Note: the PDK is modified. The flow below ran on IHP SG13G2 with a modified .lib file, in which the cells' delays, pin capacitances and power were randomly rescaled. The results are therefore not those of the original IHP SG13G2. The other PDK files (.lef, .gds, wire RC) are unchanged.

<file path="config.mk">
export PLATFORM = ihp-sg13g2
export DESIGN_NAME = operand_fetch
export DESIGN_NICKNAME = d
export VERILOG_FILES = /design/src/rtl/operand_fetch.sv
export SDC_FILE = /design/constraint.sdc
export NUM_CORES = 1
export LEC_CHECK = 0
export BUFFER_PORTS_ARGS = -buffer_cell sg13g2_buf_2
export CORE_ASPECT_RATIO = 1.4
export CORE_MARGIN = 17
export CORE_UTILIZATION = 52
export DETAILED_ROUTE_END_ITERATION = 8
export GPL_ROUTABILITY_DRIVEN = 1
export LIB_FILES = /design/modified/sg13g2_stdcell_typ_1p20V_25C.lib
export PLACE_DENSITY = 0.82
export SYNTH_ARGS = -nofsm -noshare
export SYNTH_HDL_FRONTEND = slang
export SYNTH_SLANG_ARGS = --single-unit
</file>
<file path="constraint.sdc">
create_clock -name clk -period 2.15 [get_ports clk]
set_input_delay 0.3225 -clock clk [delete_from_list [all_inputs] [get_ports clk]]
set_output_delay 0.3225 -clock clk [all_outputs]
set_load 0.1 [all_outputs]
</file>
<file path="src/rtl/operand_fetch.sv">
// Decode/operand-fetch stage ahead of the register file: RAW scoreboard, operand capture, issue bundle.
// Optional writeback-to-operand bypass is enabled by defining OPFETCH_BYPASS_EN.
module operand_fetch (
    input  logic        clk,
    input  logic        reset,
    input  logic        in_valid,
    output logic        in_ready,
    input  logic [31:0] in_instr,
    output logic [4:0]  rf_addr1,
    output logic [4:0]  rf_addr2,
    input  logic [31:0] rf_data1,
    input  logic [31:0] rf_data2,
    input  logic        wb_valid,
    input  logic [4:0]  wb_addr,
    input  logic [31:0] wb_data,
    output logic        out_valid,
    input  logic        out_ready,
    output logic [31:0] out_instr,
    output logic [31:0] out_op_a,
    output logic [31:0] out_op_b,
    output logic [4:0]  out_dest,
    output logic        out_we
);

    localparam logic [1:0] S_EMPTY = 2'd0;
    localparam logic [1:0] S_CHECK = 2'd1;
    localparam logic [1:0] S_VALID = 2'd2;

    logic [1:0]  r_state;
    logic [31:0] r_instr_q;
    logic [31:0] r_busy;
    logic [31:0] r_out_instr;
    logic [31:0] r_op_a;
    logic [31:0] r_op_b;
    logic [4:0]  r_dest;
    logic        r_we;

    logic [5:0]  w_op;
    logic [4:0]  w_rs;
    logic [4:0]  w_rt;
    logic [4:0]  w_rd;
    logic        w_uses_rt;
    logic        w_dest_rd;
    logic        w_dest_rt;
    logic [4:0]  w_dest;
    logic        w_we;
    logic        w_byp_a;
    logic        w_byp_b;
    logic        w_haz_a;
    logic        w_haz_b;
    logic        w_issue;
    logic        w_accept;
    logic [31:0] w_op_a;
    logic [31:0] w_op_b;
    logic [31:0] w_set;
    logic [31:0] w_clr;
    logic [1:0]  w_state_nxt;

    assign w_op = r_instr_q[31:26];
    assign w_rs = r_instr_q[25:21];
    assign w_rt = r_instr_q[20:16];
    assign w_rd = r_instr_q[15:11];

    assign w_uses_rt = (w_op == 6'h00) | (w_op == 6'h04) | (w_op == 6'h05) | (w_op == 6'h2B);
    assign w_dest_rd = (w_op == 6'h00);
    // ops 0x08..0x0F share op[5:3]==3'b001
    assign w_dest_rt = (w_op[5:3] == 3'b001) | (w_op == 6'h23);
    assign w_dest    = w_dest_rd ? w_rd : (w_dest_rt ? w_rt : 5'd0);
    assign w_we      = (w_dest_rd | w_dest_rt) & (w_dest != 5'd0);

`ifdef OPFETCH_BYPASS_EN
    assign w_byp_a = wb_valid & (wb_addr == w_rs) & (w_rs != 5'd0);
    assign w_byp_b = wb_valid & (wb_addr == w_rt) & (w_rt != 5'd0);
`else
    logic w_unused_wb_data;
    assign w_unused_wb_data = ^wb_data;
    assign w_byp_a = 1'b0;
    assign w_byp_b = 1'b0;
`endif

    // Hazards look only at registered busy; a bypass forwards the retiring value instead.
    assign w_haz_a  = (w_rs != 5'd0) & r_busy[w_rs] & ~w_byp_a;
    assign w_haz_b  = w_uses_rt & (w_rt != 5'd0) & r_busy[w_rt] & ~w_byp_b;
    assign w_issue  = (r_state == S_CHECK) & ~w_haz_a & ~w_haz_b;
    assign w_op_a   = w_byp_a ? wb_data : rf_data1;
    assign w_op_b   = w_byp_b ? wb_data : rf_data2;

    assign in_ready = (r_state == S_EMPTY) | ((r_state == S_VALID) & out_ready);
    assign w_accept = in_valid & in_ready;

    assign w_clr = wb_valid ? (32'd1 << wb_addr) : 32'd0;
    assign w_set = (w_issue & w_we) ? (32'd1 << w_dest) : 32'd0;

    always_comb begin
        w_state_nxt = r_state;
        case (r_state)
            S_EMPTY: if (in_valid) w_state_nxt = S_CHECK;
            S_CHECK: if (w_issue) w_state_nxt = S_VALID;
            S_VALID: if (out_ready) w_state_nxt = in_valid ? S_CHECK : S_EMPTY;
            default: w_state_nxt = S_EMPTY;
        endcase
    end

    always_ff @(posedge clk or negedge reset) begin
        if (!reset) begin
            r_state     <= S_EMPTY;
            r_instr_q   <= 32'd0;
            r_busy      <= 32'd0;
            r_out_instr <= 32'd0;
            r_op_a      <= 32'd0;
            r_op_b      <= 32'd0;
            r_dest      <= 5'd0;
            r_we        <= 1'b0;
        end else begin
            r_state <= w_state_nxt;
            // set after clear so a same-cycle issue keeps the register busy
            r_busy  <= (r_busy & ~w_clr) | w_set;
            if (w_accept) r_instr_q <= in_instr;
            if (w_issue) begin
                r_out_instr <= r_instr_q;
                r_op_a      <= w_op_a;
                r_op_b      <= w_op_b;
                r_dest      <= w_dest;
                r_we        <= w_we;
            end
        end
    end

    assign rf_addr1  = w_rs;
    assign rf_addr2  = w_rt;
    assign out_valid = (r_state == S_VALID);
    assign out_instr = r_out_instr;
    assign out_op_a  = r_op_a;
    assign out_op_b  = r_op_b;
    assign out_dest  = r_dest;
    assign out_we    = r_we;

endmodule

</file>
<file path="ihp-sg13g2_excerpts/config.mk">
# Excerpt of ihp-sg13g2/config.mk
# A value set with ?= is a default, which the design's own settings replace.
export DONT_USE_CELLS += \
sg13g2_lgcp_1 \
sg13g2_sighold \
sg13g2_slgcp_1 \
sg13g2_dfrbp_2
export IO_PLACER_V ?= Metal2
export IO_PLACER_H ?= Metal3
export MIN_ROUTING_LAYER    ?= Metal2
export MAX_ROUTING_LAYER    ?= Metal5
</file>
<file path="ihp-sg13g2_excerpts/tech.lef">
# Excerpt of ihp-sg13g2/lef/sg13g2_tech.lef
LAYER Metal2
  TYPE ROUTING ;
  DIRECTION VERTICAL ;
  PITCH 0.48 ;
  WIDTH 0.20 ;
END Metal2
LAYER Metal3
  TYPE ROUTING ;
  DIRECTION HORIZONTAL ;
  PITCH 0.42 ;
  WIDTH 0.20 ;
END Metal3
LAYER Metal4
  TYPE ROUTING ;
  DIRECTION VERTICAL ;
  PITCH 0.48 ;
  WIDTH 0.20 ;
END Metal4
LAYER Metal5
  TYPE ROUTING ;
  DIRECTION HORIZONTAL ;
  PITCH 0.42 ;
  WIDTH 0.20 ;
END Metal5
# Excerpt of ihp-sg13g2/lef/sg13g2_stdcell.lef
SITE CoreSite
  CLASS CORE ;
  SIZE 0.48 BY 3.78 ;
END CoreSite
</file>
<file path="ihp-sg13g2_excerpts/setRC.tcl">
# Excerpt of ihp-sg13g2/setRC.tcl
# Resistance in kohm and capacitance in pF, per um of wire. Final timing uses extracted values instead.
set_layer_rc -layer Metal2 -resistance 2.53519E-03 -capacitance 1.69121E-04
set_layer_rc -layer Metal3 -resistance 1.54329E-03 -capacitance 1.82832E-04
set_layer_rc -layer Metal4 -resistance 6.31424E-04 -capacitance 1.66454E-04
set_layer_rc -layer Metal5 -resistance 6.84051E-04 -capacitance 8.57431E-05
set_wire_rc -signal -resistance 2.07259E-03 -capacitance 1.73072E-04
set_wire_rc -clock -resistance 2.48603E-03 -capacitance 1.44812E-04
</file>
<file path="ihp-sg13g2_excerpts/modified/cells.lib">
/* modified .lib (not the original values) */
/* An excerpt, not the whole library; the values are the modified ones that the flow read. Cells:
   for some kinds of gate, the type with the most instances after synthesis of the first run. Some
   cells of the worst setup path after layout of the first run are included. Delay tables are given
   for some arcs of that path, cut to the rows and columns near its slews and loads. The other
   tables are samples, cut to their first index points. Other cells, attributes and tables are
   omitted. */
/* /design/modified/sg13g2_stdcell_typ_1p20V_25C.lib (modified) */
library (sg13g2_stdcell_typ_1p20V_25C) {
  delay_model : table_lookup;
  capacitive_load_unit (1,pf);
  leakage_power_unit : "1pW";
  time_unit : "1ns";
  voltage_unit : "1V";
  nom_voltage : 1.2;
  power_lut_template (POWER_7x7ds1) {
    variable_1 : input_transition_time;
    variable_2 : total_output_net_capacitance;
  }
  lu_table_template (TIMING_DELAY_7x7ds1) {
    variable_1 : input_net_transition;
    variable_2 : total_output_net_capacitance;
  }
  power_lut_template (passive_POWER_7x1ds1) {
    variable_1 : input_transition_time;
  }
  cell (sg13g2_a21o_1) {
    area : 12.7008;
    cell_leakage_power : 169.377;
    pin (X) {
      direction : "output";
      function : "((A1*A2)+B1)";
      timing () {
        related_pin : "A1";
        timing_sense : positive_unate;
        timing_type : combinational;
        cell_rise (TIMING_DELAY_7x7ds1) {
          index_1 ("0.0186, 0.0966");
          index_2 ("0.001, 0.0234, 0.039");
          values ( \
            "0.0896533, 0.168121, 0.216975", \
            "0.129474, 0.208079, 0.256911" \
          );
        }
      }
    }
    pin (A1) {
      direction : "input";
      capacitance : 0.00293499;
    }
    pin (A2) {
      direction : "input";
      capacitance : 0.00303193;
    }
    pin (B1) {
      direction : "input";
      capacitance : 0.00284216;
    }
  }
  cell (sg13g2_and2_1) {
    area : 9.072;
    cell_leakage_power : 192.654;
    pin (X) {
      direction : "output";
      function : "(A*B)";
      timing () {
        related_pin : "A";
        timing_sense : positive_unate;
        timing_type : combinational;
        cell_rise (TIMING_DELAY_7x7ds1) {
          index_1 ("0.0186, 0.0966");
          index_2 ("0.001, 0.0234, 0.039");
          values ( \
            "0.0643086, 0.13103, 0.173421", \
            "0.0955326, 0.163198, 0.205516" \
          );
        }
      }
    }
    pin (A) {
      direction : "input";
      capacitance : 0.00272054;
    }
    pin (B) {
      direction : "input";
      capacitance : 0.00271365;
    }
  }
  cell (sg13g2_buf_1) {
    area : 7.2576;
    cell_leakage_power : 167.682;
    pin (X) {
      direction : "output";
      function : "A";
    }
    pin (A) {
      direction : "input";
      capacitance : 0.00228602;
    }
  }
  cell (sg13g2_buf_2) {
    area : 9.072;
    pin (X) {
      direction : "output";
      function : "A";
      timing () {
        related_pin : "A";
        timing_sense : positive_unate;
        timing_type : combinational;
        cell_rise (TIMING_DELAY_7x7ds1) {
          index_1 ("0.0186, 0.0966, 0.174");
          index_2 ("0.0468, 0.078");
          values ( \
            "0.142608, 0.192063", \
            "0.186137, 0.235537", \
            "0.215185, 0.264661" \
          );
        }
      }
    }
    pin (A) {
      direction : "input";
      capacitance : 0.00264545;
    }
  }
  cell (sg13g2_dfrbpq_1) {
    area : 48.9888;
    cell_leakage_power : 760.669;
    pin (Q) {
      direction : "output";
      function : "IQ";
    }
    pin (CLK) {
      direction : "input";
      capacitance : 0.00218805;
      internal_power () {
        rise_power (passive_POWER_7x1ds1) {
          index_1 ("0.0186, 0.0966, 0.174");
          values ( \
            "0.00762229, 0.00735574, 0.00737396" \
          );
        }
      }
    }
    pin (D) {
      direction : "input";
      capacitance : 0.0011215;
    }
    pin (RESET_B) {
      direction : "input";
      capacitance : 0.00401846;
    }
    ff (IQ,IQN) {
      clear : "RESET_B'";
      clocked_on : "CLK";
      next_state : "D";
    }
  }
  cell (sg13g2_dfrbpq_2) {
    area : 50.8032;
    pin (Q) {
      direction : "output";
      function : "IQ";
      timing () {
        related_pin : "CLK";
        timing_sense : non_unate;
        timing_type : rising_edge;
        cell_rise (TIMING_DELAY_7x7ds1) {
          index_1 ("0.0186, 0.0966");
          index_2 ("0.001, 0.0468, 0.078");
          values ( \
            "0.187576, 0.267954, 0.31674", \
            "0.229631, 0.309999, 0.358748" \
          );
        }
      }
    }
    pin (CLK) {
      direction : "input";
      capacitance : 0.00219546;
    }
    pin (D) {
      direction : "input";
      capacitance : 0.00112439;
    }
    pin (RESET_B) {
      direction : "input";
      capacitance : 0.00405327;
    }
    ff (IQ,IQN) {
      clear : "RESET_B'";
      clocked_on : "CLK";
      next_state : "D";
    }
  }
  cell (sg13g2_inv_1) {
    area : 5.4432;
    cell_leakage_power : 128.527;
    pin (Y) {
      direction : "output";
      function : "!(A)";
      timing () {
        related_pin : "A";
        timing_sense : negative_unate;
        timing_type : combinational;
        cell_rise (TIMING_DELAY_7x7ds1) {
          index_1 ("0.0186, 0.0966");
          index_2 ("0.001, 0.0234");
          values ( \
            "0.0271454, 0.112064", \
            "0.0525801, 0.16814" \
          );
        }
      }
    }
    pin (A) {
      direction : "input";
      capacitance : 0.00255203;
    }
  }
  cell (sg13g2_mux2_1) {
    area : 18.144;
    cell_leakage_power : 298.07;
    pin (X) {
      direction : "output";
      function : "(!S*A0)+(S*A1)";
      timing () {
        related_pin : "A1";
        timing_sense : positive_unate;
        timing_type : combinational;
        cell_fall (TIMING_DELAY_7x7ds1) {
          index_1 ("0.0186, 0.0966");
          index_2 ("0.001, 0.0234, 0.039");
          values ( \
            "0.102813, 0.182074, 0.221842", \
            "0.136396, 0.216703, 0.256678" \
          );
        }
      }
      internal_power () {
        related_pin : "S";
        rise_power (POWER_7x7ds1) {
          index_1 ("0.0186, 0.0966");
          index_2 ("0.001, 0.0234");
          values ( \
            "0.00526453, 0.00548527", \
            "0.00521155, 0.0054211" \
          );
        }
      }
    }
    pin (A0) {
      direction : "input";
      capacitance : 0.0030308;
    }
    pin (A1) {
      direction : "input";
      capacitance : 0.00314422;
    }
    pin (S) {
      direction : "input";
      capacitance : 0.00550484;
    }
  }
  cell (sg13g2_nand2_1) {
    area : 7.2576;
    cell_leakage_power : 131.618;
    pin (Y) {
      direction : "output";
      function : "!(A*B)";
      timing () {
        related_pin : "A";
        timing_sense : negative_unate;
        timing_type : combinational;
        cell_rise (TIMING_DELAY_7x7ds1) {
          index_1 ("0.0186, 0.0966, 0.174");
          index_2 ("0.001, 0.0234, 0.039");
          values ( \
            "0.0336226, 0.128553, 0.192542", \
            "0.0646843, 0.191679, 0.257951", \
            "0.0801854, 0.241696, 0.315882" \
          );
        }
      }
    }
    pin (A) {
      direction : "input";
      capacitance : 0.00268391;
    }
    pin (B) {
      direction : "input";
      capacitance : 0.00276965;
    }
  }
  cell (sg13g2_nor2_1) {
    area : 7.2576;
    pin (Y) {
      direction : "output";
      function : "!(A+B)";
      timing () {
        related_pin : "B";
        timing_sense : negative_unate;
        timing_type : combinational;
        cell_rise (TIMING_DELAY_7x7ds1) {
          index_1 ("0.0186, 0.0966, 0.174");
          index_2 ("0.001, 0.0234, 0.039");
          values ( \
            "0.0290638, 0.137665, 0.211541", \
            "0.047821, 0.166614, 0.240572", \
            "0.0579528, 0.193888, 0.268902" \
          );
        }
      }
    }
    pin (A) {
      direction : "input";
      capacitance : 0.00261498;
    }
    pin (B) {
      direction : "input";
      capacitance : 0.00251039;
    }
  }
  cell (sg13g2_nor2b_1) {
    area : 9.072;
    cell_leakage_power : 161.52;
    pin (Y) {
      direction : "output";
      function : "!(A+!B_N)";
    }
    pin (A) {
      direction : "input";
      capacitance : 0.00251419;
    }
    pin (B_N) {
      direction : "input";
      capacitance : 0.0019487;
    }
  }
  cell (sg13g2_o21ai_1) {
    area : 9.072;
    cell_leakage_power : 222.886;
    pin (Y) {
      direction : "output";
      function : "!((A1+A2)*B1)";
      timing () {
        related_pin : "A1";
        timing_sense : negative_unate;
        timing_type : combinational;
        cell_rise (TIMING_DELAY_7x7ds1) {
          index_1 ("0.0186, 0.0966, 0.174");
          index_2 ("0.001, 0.0234, 0.039");
          values ( \
            "0.0862255, 0.288479, 0.426969", \
            "0.122999, 0.330281, 0.469137", \
            "0.14691, 0.366057, 0.505421" \
          );
        }
      }
      internal_power () {
        related_pin : "B1";
        rise_power (POWER_7x7ds1) {
          index_1 ("0.0186, 0.0966, 0.174");
          index_2 ("0.001, 0.0234");
          values ( \
            "0.00100116, 0.00130476", \
            "0.000910496, 0.00116523", \
            "0.000998151, 0.00107972" \
          );
        }
      }
    }
    pin (A1) {
      direction : "input";
      capacitance : 0.0034727;
    }
    pin (A2) {
      direction : "input";
      capacitance : 0.00344082;
    }
    pin (B1) {
      direction : "input";
      capacitance : 0.00330592;
    }
  }
  cell (sg13g2_or2_1) {
    area : 9.072;
    cell_leakage_power : 145.917;
    pin (X) {
      direction : "output";
      function : "(A+B)";
      timing () {
        related_pin : "A";
        timing_sense : positive_unate;
        timing_type : combinational;
        cell_rise (TIMING_DELAY_7x7ds1) {
          index_1 ("0.0186, 0.0966, 0.174");
          index_2 ("0.001, 0.0234, 0.039");
          values ( \
            "0.0529847, 0.115001, 0.155828", \
            "0.0879186, 0.150426, 0.191303", \
            "0.110447, 0.173772, 0.21461" \
          );
        }
      }
    }
    pin (A) {
      direction : "input";
      capacitance : 0.0021725;
    }
    pin (B) {
      direction : "input";
      capacitance : 0.00202147;
    }
  }
}
</file>
Results with the modified .lib:
* The excerpt's cells in the synthesized netlist of the first run
Instances and area:
- dfrbpq_1 | count 167, area 8181.1 um^2
- mux2_1 | count 142, area 2576.4 um^2
- o21ai_1 | count 68, area 616.9 um^2
- nand2_1 | count 22, area 159.7 um^2
- buf_1 | count 19, area 137.9 um^2
- buf_2 | count 18, area 163.3 um^2
- nor2b_1 | count 11, area 99.8 um^2
- and2_1 | count 9, area 81.6 um^2
- nor2_1 | count 9, area 65.3 um^2
- a21o_1 | count 6, area 76.2 um^2
- inv_1 | count 6, area 32.7 um^2
- or2_1 | count 5, area 45.4 um^2
- types not in the excerpt (20) | count 80, area 1186.5 um^2
- all cells | count 562, area 13422.8 um^2

* Worst setup path after layout of the first run, arc by arc
With extracted wires. A load is pins plus wire; the timer also models wire resistance, so a delay can differ from the table's value at that load.
Start of the path: kind reg2reg, clock arrival at the launching flip-flop 0.4184 ns
Arc by arc:
- dfrbpq_2 | pins CLK -> Q, edge in and out rise -> rise, input wire delay 0.0000 ns, input transition 0.0258 ns, load 0.0435 pF, cell delay 0.2655 ns, arrival at the output 0.6840 ns
- buf_4 | pins A -> X, edge in and out rise -> rise, input wire delay 0.0010 ns, input transition 0.1098 ns, load 0.0460 pF, cell delay 0.1749 ns, arrival at the output 0.8599 ns
- mux4_1 | pins S0 -> X, edge in and out rise -> fall, input wire delay 0.0009 ns, input transition 0.0710 ns, load 0.0151 pF, cell delay 0.2886 ns, arrival at the output 1.1494 ns
- mux2_1 | pins A1 -> X, edge in and out fall -> fall, input wire delay 0.0004 ns, input transition 0.0806 ns, load 0.0044 pF, cell delay 0.1418 ns, arrival at the output 1.2915 ns
- nor2_1 | pins B -> Y, edge in and out fall -> rise, input wire delay 0.0000 ns, input transition 0.0420 ns, load 0.0037 pF, cell delay 0.0482 ns, arrival at the output 1.3397 ns
- nor4_1 | pins B -> Y, edge in and out rise -> fall, input wire delay 0.0000 ns, input transition 0.0448 ns, load 0.0139 pF, cell delay 0.0612 ns, arrival at the output 1.4010 ns
- nor4_2 | pins A -> Y, edge in and out fall -> rise, input wire delay 0.0002 ns, input transition 0.0676 ns, load 0.0144 pF, cell delay 0.1700 ns, arrival at the output 1.5712 ns
- buf_8 | pins A -> X, edge in and out rise -> rise, input wire delay 0.0001 ns, input transition 0.1543 ns, load 0.0717 pF, cell delay 0.1584 ns, arrival at the output 1.7297 ns
- buf_8 | pins A -> X, edge in and out rise -> rise, input wire delay 0.0016 ns, input transition 0.0584 ns, load 0.0611 pF, cell delay 0.1114 ns, arrival at the output 1.8427 ns
- buf_4 | pins A -> X, edge in and out rise -> rise, input wire delay 0.0012 ns, input transition 0.0490 ns, load 0.0112 pF, cell delay 0.1079 ns, arrival at the output 1.9517 ns
- buf_2 | pins A -> X, edge in and out rise -> rise, input wire delay 0.0001 ns, input transition 0.0335 ns, load 0.0607 pF, cell delay 0.1721 ns, arrival at the output 2.1239 ns
- mux2_1 | pins S -> X, edge in and out rise -> fall, input wire delay 0.0014 ns, input transition 0.1468 ns, load 0.0040 pF, cell delay 0.2064 ns, arrival at the output 2.3317 ns
At the end point: arrival 2.3317 ns, data required time 2.4318 ns, path slack 0.1000 ns

Results with the modified .lib:
==> results of run 1 <==
[area by class of cell]
class	count	area (um^2)	area share [%]
Timing Repair Buffer	297	2743	15.89
Sequential cell	167	8187	47.40
Clock buffer	56	1555	9.004
Multi-Input combinational cell	342	4743	27.46
Inverter	7	41.73	0.2416
[state kept, by name, summed over array words and instances, names as in the netlist]
| register | flops |
|---|---|
| out_op_b | 32 |
| out_dest | 5 |
| r_busy | 31 |
| r_instr_q | 32 |
| r_state | 2 |
| out_op_a | 32 |
| out_instr | 32 |
| out_we | 1 |
[report_power, final]
group          switching (mW)  internal (mW)
clock network           0.925           1.44
registers               0.708           4.33
logic                    5.29           1.66
total                    6.92           7.42
[kinds of logic (layout without fill, tap and decap cells)]
logic type	after synthesis	in the layout	share of synthesized area [%]
AO/OA/AOI/OAI	84	84	6.001
buffers and inverters	53	360	3.717
flip-flops	167	167	60.95
multiplexers	154	154	22.33
AND/OR/NAND/NOR	104	104	7.002
[layout by cell type, fill, tap and decap left out, types with 2 or more instances in the layout]
cell type / netlist / layout
nand3_1: 18 / 18
nand2_1: 22 / 22
nor4_1: 3 / 3
nor3_1: 5 / 5
buf_8: 3 / 42
mux2_1: 142 / 142
dfrbpq_1: 167 / 164
nand4_1: 5 / 5
mux4_1: 10 / 10
buf_2: 18 / 231
a21oi_1: 4 / 4
buf_4: 6 / 3
or3_1: 2 / 2
a21o_1: 6 / 6
nand3b_1: 2 / 2
a22oi_1: 3 / 3
o21ai_1: 68 / 68
buf_16: 0 / 16
nand2b_1: 9 / 9
buf_1: 19 / 61
or2_1: 5 / 5
and2_1: 9 / 9
nor2b_1: 11 / 11
dfrbpq_2: 0 / 3
mux2_2: 2 / 2
inv_2: 1 / 2
inv_1: 6 / 5
a21oi_2: 2 / 2
nor2_1: 9 / 9
[timing repair]
item                       4_1_cts  5_1_grt
pin swaps                        0        1
setup endpoints to repair       11       13
setup buffers                    0        1
gates resized for setup          4        5
[worst max-delay path by stage]
stage,startpoint,endpoint
after floorplan,out_ready,r_instr_q[18]
after global placement,r_instr_q[23],out_op_b[10]
after detailed placement,r_instr_q[23],out_instr[18]
after CTS,r_instr_q[21],out_instr[0]
after global routing,r_instr_q[21],out_instr[18]
final,r_instr_q[21],out_instr[18]
[stage by stage]
step | setup slack (ps) | area, um^2 | cells
finish | 100.0 | 17270 | 869
global route | 6.386 | 17270 | 869
CTS | 0.6513 | 17250 | 868
detailed placement | -92.12 | 15680 | 812
global placement | 190.1 | 15670 | 810
floorplan | 15.84 | 13420 | 562
[worst max-delay path: cells and delay by family (launching register included)]
family                 cells  cell delay [ps]
multiplexers               3              640
flip-flops                 1              270
AND/OR/NAND/NOR            3              280
buffers and inverters      5              720
[routing by layer]
metal	part of all wire, %	GRT usage (%)
Metal5	0.12	0
Metal4	5.3	0.9397
Metal3	42	14.94
Metal2	53	26.75
==> results.json, run 1 <==
{
  "crit_slowest_cell": "mux4_1",
  "violations": "fanout limit",
  "fin_skew_ps": 12.25,
  "start_kind": "flop",
  "cp_data_arrival_time_ps": 2330,
  "synth_seq_cells": 167,
  "p_leak_nw": 914.4,
  "area_delta_synth_final_pct": 28.66,
  "critPathMaxStageDelay_ps": 290,
  "crit-reg2reg-capture": "out_instr[18]",
  "crit_fanout": 8,
  "maxCapViolCount": 0,
  "slew_violations": 0,
  "vias": 5641,
  "grt_overflow_total": 0,
  "synthCells": 562,
  "grt_max_degree": 17,
  "clk_path_buf_depth": 3,
  "cts_buffers": 49,
  "whs_path_depth": 2,
  "routed_wl_mm": 29.91,
  "htreeDepth": 5,
  "antenna_found_initial": 0,
  "holdWs_ps": 111.2,
  "min_to": "out_op_b[0]",
  "cp_cell_sequence": "buf_4 > mux4_1 > mux2_1 > nor2_1 > nor4_1 > nor4_2 > buf_8 > buf_8 > buf_4 > buf_2 > mux2_1",
  "remaining_drc_errors": 0,
  "first_pass_iters": 4,
  "drv_fanout": 1,
  "synth_top_area_share_pct": 60.95,
  "antenna_cells": 0,
  "avgSynthCellArea_um2": 23.88,
  "avgViaCountPerCell": 6.491,
  "rsz0062_at_grt": "false",
  "synth_seq_area_share_pct": 60.95,
  "route.detailed.wl_per_inst_um": 34.42,
  "end_kind": "flop",
  "post-route-min-period_ps": 2050,
  "path_clk_slew_ps": 30,
  "grt_pass1_vias": 5904,
  "layout.nets": 1002,
  "setup_viol_count_final": 0,
  "rows": 49,
  "dp.final_hpwl_mm": 23.44,
  "wl_metal4_mm": 1.596,
  "fp.dieH_um": 224.1,
  "io_pins": 252,
  "drtAntennaViolNets": 0,
  "metal2Wirelength_mm": 15.72,
  "grt_pass1_wl_mm": 44.76,
  "syn_nets": 700,
  "worst_pin_slew_ps": 606.1,
  "fp.coreArea_um2": 25070,
  "synth_area_leaders": "dfrbpq_1 61%, mux2_1 19%, o21ai_1 4.6%",
  "yosysMostFrequentCell": "dfrbpq_1",
  "n_tap_cell": 0,
  "max_slew_margin_pct": 75.83,
  "drive_above_1_share_pct": 34.98,
  "cts_tree": "built",
  "ctsHoldBuffers": 0,
  "reg2reg_setup_slack_ps": 100,
  "hold_class": "input pin to flop",
  "start_util_pct": 53.54,
  "finalPower_mw": 14.34,
  "utilization_pct": 68.88,
  "setup_tns_ps": 0,
  "crit_required_ps": 2430,
  "yosys.cell_types.count": 32,
  "max-vdd-ir-drop_mv": 9.930,
  "critPathKind": "flop to flop",
  "min_from": "rf_data2[0]",
  "synth_common_cells": "167 x dfrbpq_1, 142 x mux2_1, 68 x o21ai_1",
  "clock_latency_ps": 430,
  "cts_sinks": 167,
  "die_w_um": 169.8,
  "hold_viol_final": 0,
  "root_buffer": "buf_8",
  "synth.largest_area_cell": "dfrbpq_1",
  "portBuffers": 219,
  "fmax_mhz": 487.8,
  "power_density_nw_per_um2": 830.5,
  "dieArea_um2": 38050,
  "gr-usage-all-layers_pct": 10.34,
  "wl_metal3_mm": 12.56,
  "place_congestion": 0.5764,
  "synth_flop_cell": "dfrbpq_1",
  "synth_warnings": 1,
  "status": "finished, violations left",
  "r2r-start": "r_instr_q[21]",
  "worst_r2r_path_depth": 11,
  "netlist_area_um2": 13420,
  "layout_worst_path_cycle_share_pct": 95.35,
  "fill_cells": 1055,
  "drt_iter0_drc": 301
}
No activity file was read; power rests on OpenSTA's default activity.
==> inputs of run 2 (changes only) <==
--- a/config.mk
+++ b/config.mk
@@ -6,6 +6,7 @@
 export NUM_CORES = 1
 export LEC_CHECK = 0
 export BUFFER_PORTS_ARGS = -buffer_cell sg13g2_buf_2
+export CAP_MARGIN = 20
 export CORE_ASPECT_RATIO = 1.4
 export CORE_MARGIN = 17
 export CORE_UTILIZATION = 52
==> constraint.sdc (replaced) <==
create_clock -name clk -period 2.3 [get_ports clk]
set_input_delay 0.345 -clock clk [delete_from_list [all_inputs] [get_ports clk]]
set_output_delay 0.345 -clock clk [all_outputs]
set_load 0.1 [all_outputs]
Results with the modified .lib:
==> results.json, run 2 (synthesis results as in run 1) <==
{
  "status": "finished, violations left",
  "violations": "fanout limit",
  "crit_required_ps": 2580,
  "p_leak_nw": 918.7,
  "power_density_nw_per_um2": 778.0,
  "crit_slowest_cell": "dfrbpq_1",
  "start_kind": "flop",
  "layout.nets": 991,
  "start_util_pct": 53.54,
  "dp.final_hpwl_mm": 23.00,
  "drive_above_1_share_pct": 34.38,
  "fp.coreArea_um2": 25070,
  "postCtsSetupRepairBufs": 0,
  "antenna_found_initial": 0,
  "reg2reg_setup_slack_ps": 150,
  "max-vdd-ir-drop_mv": 7.345,
  "hold_viol_final": 0,
  "rows": 49,
  "hold_class": "input pin to flop",
  "cp_cell_sequence": "buf_2 > mux2_1 > mux4_1 > nor2b_1 > nor4_1 > nor4_2 > buf_8 > buf_1 > mux2_1",
  "portBuffers": 219,
  "area_delta_synth_final_pct": 27.43,
  "cp_data_arrival_time_ps": 2430,
  "n_tap_cell": 0,
  "fill_cells": 1076,
  "fp.dieH_um": 224.1,
  "path_clk_slew_ps": 30,
  "min_from": "in_instr[24]",
  "remaining_drc_errors": 0,
  "route.detailed.wl_per_inst_um": 34.32,
  "die_w_um": 169.8,
  "dieArea_um2": 38050,
  "end_kind": "flop",
  "layout_common_cells": "232 x buf_2, 167 x dfrbpq_1, 142 x mux2_1",
  "crit_fanout": 8,
  "slew_violations": 0,
  "vias": 5524,
  "htreeDepth": 5,
  "min_to": "r_instr_q[24]",
  "cts_sinks": 167,
  "first_pass_iters": 5,
  "crit_path_frequent_cell": "mux2_1",
  "drtAntennaViolNets": 0,
  "r2r-start": "r_instr_q[19]",
  "rsz0062_at_grt": "false",
  "layout_worst_path_cycle_share_pct": 93.36,
  "root_buffer": "buf_8",
  "cts_tree": "built",
  "wl_metal3_mm": 12.40,
  "grt_max_degree": 17,
  "drv_fanout": 1,
  "place_congestion": 0.5816,
  "worst_r2r_path_depth": 9,
  "io_pins": 252,
  "antenna_cells": 0,
  "fmax_mhz": 465.7,
  "cp-startpoint": "r_instr_q[19]",
  "clock_latency_ps": 420,
  "utilization_pct": 68.22,
  "grt_overflow_total": 0,
  "metal2Wirelength_mm": 15.66,
  "grt_pass1_wl_mm": 44.14,
  "max_slew_margin_pct": 77.41,
  "clk_path_buf_depth": 3,
  "grt_pass1_vias": 5711,
  "crit-reg2reg-capture": "out_op_a[12]",
  "wl_metal4_mm": 1.389,
  "setup_tns_ps": 0,
  "whs_path_depth": 3,
  "post-route-min-period_ps": 2147,
  "maxCapViolCount": 0,
  "setup_viol_count_final": 0,
  "gr-usage-all-layers_pct": 10.22,
  "cts_buffers": 49,
  "drt_iter0_drc": 325,
  "critPathKind": "flop to flop",
  "fin_skew_ps": 5.127,
  "worst_pin_slew_ps": 566.3,
  "avgViaCountPerCell": 6.438,
  "routed_wl_mm": 29.45,
  "layout.cells.most_common": "buf_2",
  "critPathMaxStageDelay_ps": 300
}
[run 2: cell types whose count changed in the layout (fill, tap and decap cells not counted)]
cell,before,now
buf_8,42,38
inv_1,5,6
inv_2,2,1
buf_1,61,55
dfrbpq_1,164,167
dfrbpq_2,3,0
buf_2,231,232
buf_4,3,1
[run 2: area by class of cell]
class	instances	area [um^2]	area share [%]
timing repair buffer	286	2586	15.12
multi-input combinational	342	4743	27.73
clock buffer	56	1555	9.091
sequential	167	8181	47.83
inverter	7	39.92	0.2334
[run 2: worst max-delay path by stage]
stage and to:
3_3_place_gp out_op_a[20], 6_report out_op_a[12], 4_1_cts out_op_a[26], 2_1_floorplan r_instr_q[18]
3_5_place_dp out_op_a[26], 5_1_grt out_op_a[12]
[run 2: report_power, final]
| group | switching (mW) | total [mW] | internal, mW |
|---|---|---|---|
| combinational | 4.89 | 6.39 | 1.50 |
| sequential | 0.658 | 4.70 | 4.04 |
| clock | 0.875 | 2.22 | 1.34 |
[run 2: routing by layer]
metal   GRT usage [%]  vias up  share of wire (%)
Metal1              -     2733                  -
Metal2          27.23     2621                 53
Metal3          14.68      170                 42
Metal4         0.2784        0                4.7
Metal5              0        -                  0
[run 2: worst max-delay path: cells and delay by family, from the launching register on]
family,cells,cell delay [ps]
buffers and inverters,3,660
multiplexers,3,670
flip-flops,1,300
AND/OR/NAND/NOR,3,390
[run 2: metrics by stage]
stage	instance area (um^2)	hold slack (ps)	instances	worst slack [ps]	total power, mW
after floorplan	13420	331.2	562	143.3	9.693
after global routing	17100	93.06	858	40.18	13.86
final	17100	129.7	858	152.7	13.31
after CTS	17100	105.2	858	124.7	13.34
after global placement	15550	306.8	802	180.0	10.90
after detailed placement	15550	329.0	802	124.7	11.07
[run 2: repair_timing]
action | CTS | global route
gates resized for setup | 0 | 1
endpoints found under the hold margin | 0 | 0
setup endpoints to repair | 0 | 8
hold buffers | 0 | 0
==> inputs of run 3 (changes only) <==
--- a/config.mk
+++ b/config.mk
@@ -9,11 +9,12 @@
 export CAP_MARGIN = 20
 export CORE_ASPECT_RATIO = 1.4
 export CORE_MARGIN = 17
-export CORE_UTILIZATION = 52
+export CORE_UTILIZATION = 53
+export CTS_BUF_LIST = sg13g2_buf_8
 export DETAILED_ROUTE_END_ITERATION = 8
 export GPL_ROUTABILITY_DRIVEN = 1
 export LIB_FILES = /design/modified/sg13g2_stdcell_typ_1p20V_25C.lib
-export PLACE_DENSITY = 0.82
+export PLACE_DENSITY = 0.84
 export SYNTH_ARGS = -nofsm -noshare
 export SYNTH_HDL_FRONTEND = slang
 export SYNTH_SLANG_ARGS = --single-unit
==> constraint.sdc (replaced) <==
create_clock -name clk -period 2.3 [get_ports clk]
set_input_delay 0.115 -clock clk [delete_from_list [all_inputs] [get_ports clk]]
set_output_delay 0.115 -clock clk [all_outputs]
set_load 0.1 [all_outputs]
Results with the modified .lib:
==> results.json, run 3 (synthesis results as in run 1) <==
{
  "status": "finished, violations left",
  "violations": "fanout limit, setup timing",
  "finalPower_mw": 13.21,
  "layout.cells.most_common": "buf_2",
  "antenna_found_initial": 0,
  "r2r-start": "r_instr_q[23]",
  "remaining_drc_errors": 0,
  "worst_pin_slew_ps": 586.9,
  "vias": 6447,
  "htreeDepth": 5,
  "power_density_nw_per_um2": 726.7,
  "post-route-min-period_ps": 2360,
  "clk_path_buf_depth": 3,
  "avgViaCountPerCell": 6.801,
  "drv_fanout": 1,
  "cts_tree": "built",
  "gr-usage-all-layers_pct": 12.43,
  "antenna_cells": 0,
  "fin_skew_ps": 9.322,
  "setup_viol_count_final": 32,
  "grt_pass1_wl_mm": 51.68,
  "end_kind": "flop",
  "routed_wl_mm": 36.12,
  "root_buffer": "buf_8",
  "setup_ws_ps": -59.51,
  "io_pins": 252,
  "maxCapViolCount": 0,
  "worst_r2r_path_depth": 10,
  "crit-reg2reg-capture": "out_instr[18]",
  "cts_sinks": 167,
  "path_clk_slew_ps": 30,
  "cp-startpoint": "r_instr_q[23]",
  "drtAntennaViolNets": 0,
  "area_delta_synth_final_pct": 35.42,
  "grt_max_degree": 17,
  "max-vdd-ir-drop_mv": 6.024,
  "min_to": "r_instr_q[28]",
  "grt_overflow_total": 0,
  "dieArea_um2": 37460,
  "start_util_pct": 54.11,
  "crit_fanout": 8,
  "rows": 49,
  "holdWs_ps": 24.41,
  "max_slew_margin_pct": 76.59,
  "min_from": "in_instr[28]",
  "route.detailed.wl_per_inst_um": 38.10,
  "whs_path_depth": 2,
  "place_congestion": 0.5558,
  "cp_data_arrival_time_ps": 2570,
  "reg2reg_setup_slack_ps": -60,
  "fp.dieH_um": 222.3,
  "first_pass_iters": 5,
  "p_leak_nw": 854.0,
  "dp.final_hpwl_mm": 23.48,
  "clock_latency_ps": 350,
  "layout_worst_path_cycle_share_pct": 102.6,
  "setup_tns_ps": -622.8,
  "n_tap_cell": 0,
  "hold_viol_final": 0,
  "layout.nets": 1081,
  "drt_iter0_drc": 454,
  "cts_buffers": 49,
  "grt_pass1_vias": 6367,
  "layout_common_cells": "234 x buf_2, 167 x dfrbpq_1, 142 x mux2_1",
  "critPathKind": "flop to flop",
  "fmax_mhz": 423.8,
  "slew_violations": 0,
  "crit_required_ps": 2510,
  "portBuffers": 219,
  "hold_class": "input pin to flop",
  "drive_above_1_share_pct": 31.01,
  "fp.coreArea_um2": 24800,
  "start_kind": "flop",
  "die_w_um": 168.5
}
run 3: worst max path at each step:
| stage | to | depth (start not counted) |
|---|---|---|
| floorplan | r_instr_q[18] | 5 |
| global placement | out_op_a[19] | 9 |
| detailed placement | out_op_a[26] | 9 |
| CTS | out_op_b[17] | 9 |
| global route | out_op_b[6] | 10 |
| finish | out_instr[18] | 10 |
run 3: per-layer routing:
layer   global-route usage, %  share of wire, %  wire length [um]
Metal3                  17.28                41             14650
Metal5                      0             0.066                24
Metal4                 0.9593               6.7              2417
Metal2                  33.69                53             19030
run 3: timing repair:
| item | in CTS | in global routing |
|---|---|---|
| endpoints found under the setup margin | 0 | 38 |
| setup buffers | 0 | 2 |
| hold endpoints to repair | 89 | 2 |
| hold buffers | 89 | 2 |
| resized for setup | 0 | 1 |
run 3: cell type report:
class / count / area, um^2
repair buffers: 376 / 4019
multi-input cells: 342 / 4743
clock buffers: 49 / 1156
inverters: 7 / 39.92
fillers: 922 / 6628
flip-flops and latches: 167 / 8181
clock inverters: 7 / 38.10
run 3: per-stage QoR:
step,cell area (um^2),util [%],worst slack (ps),instances
3_5_place_dp,15480,62.40,90.76,799
2_1_floorplan,13420,-,346.9,562
3_3_place_gp,15480,62.40,203.8,799
4_1_cts,18130,73.07,83.13,944
5_1_grt,18180,73.28,-210.1,948
6_report,18180,73.28,-59.51,948
run 3: critical path: stages (launching register included):
cell	delay, ps
dfrbpq_1	310
inv_1	250
nand4_1	230
nand4_1	180
nand3_1	200
buf_2	150
nor4_2	110
buf_2	150
buf_2	170
buf_1	230
mux2_1	230
run 3: report_power, final:
part | total [mW] | switching, mW | internal (mW)
combinational | 6.59 | 5.08 | 1.51
clock | 1.83 | 0.830 | 1.00
sequential | 4.79 | 0.743 | 4.04
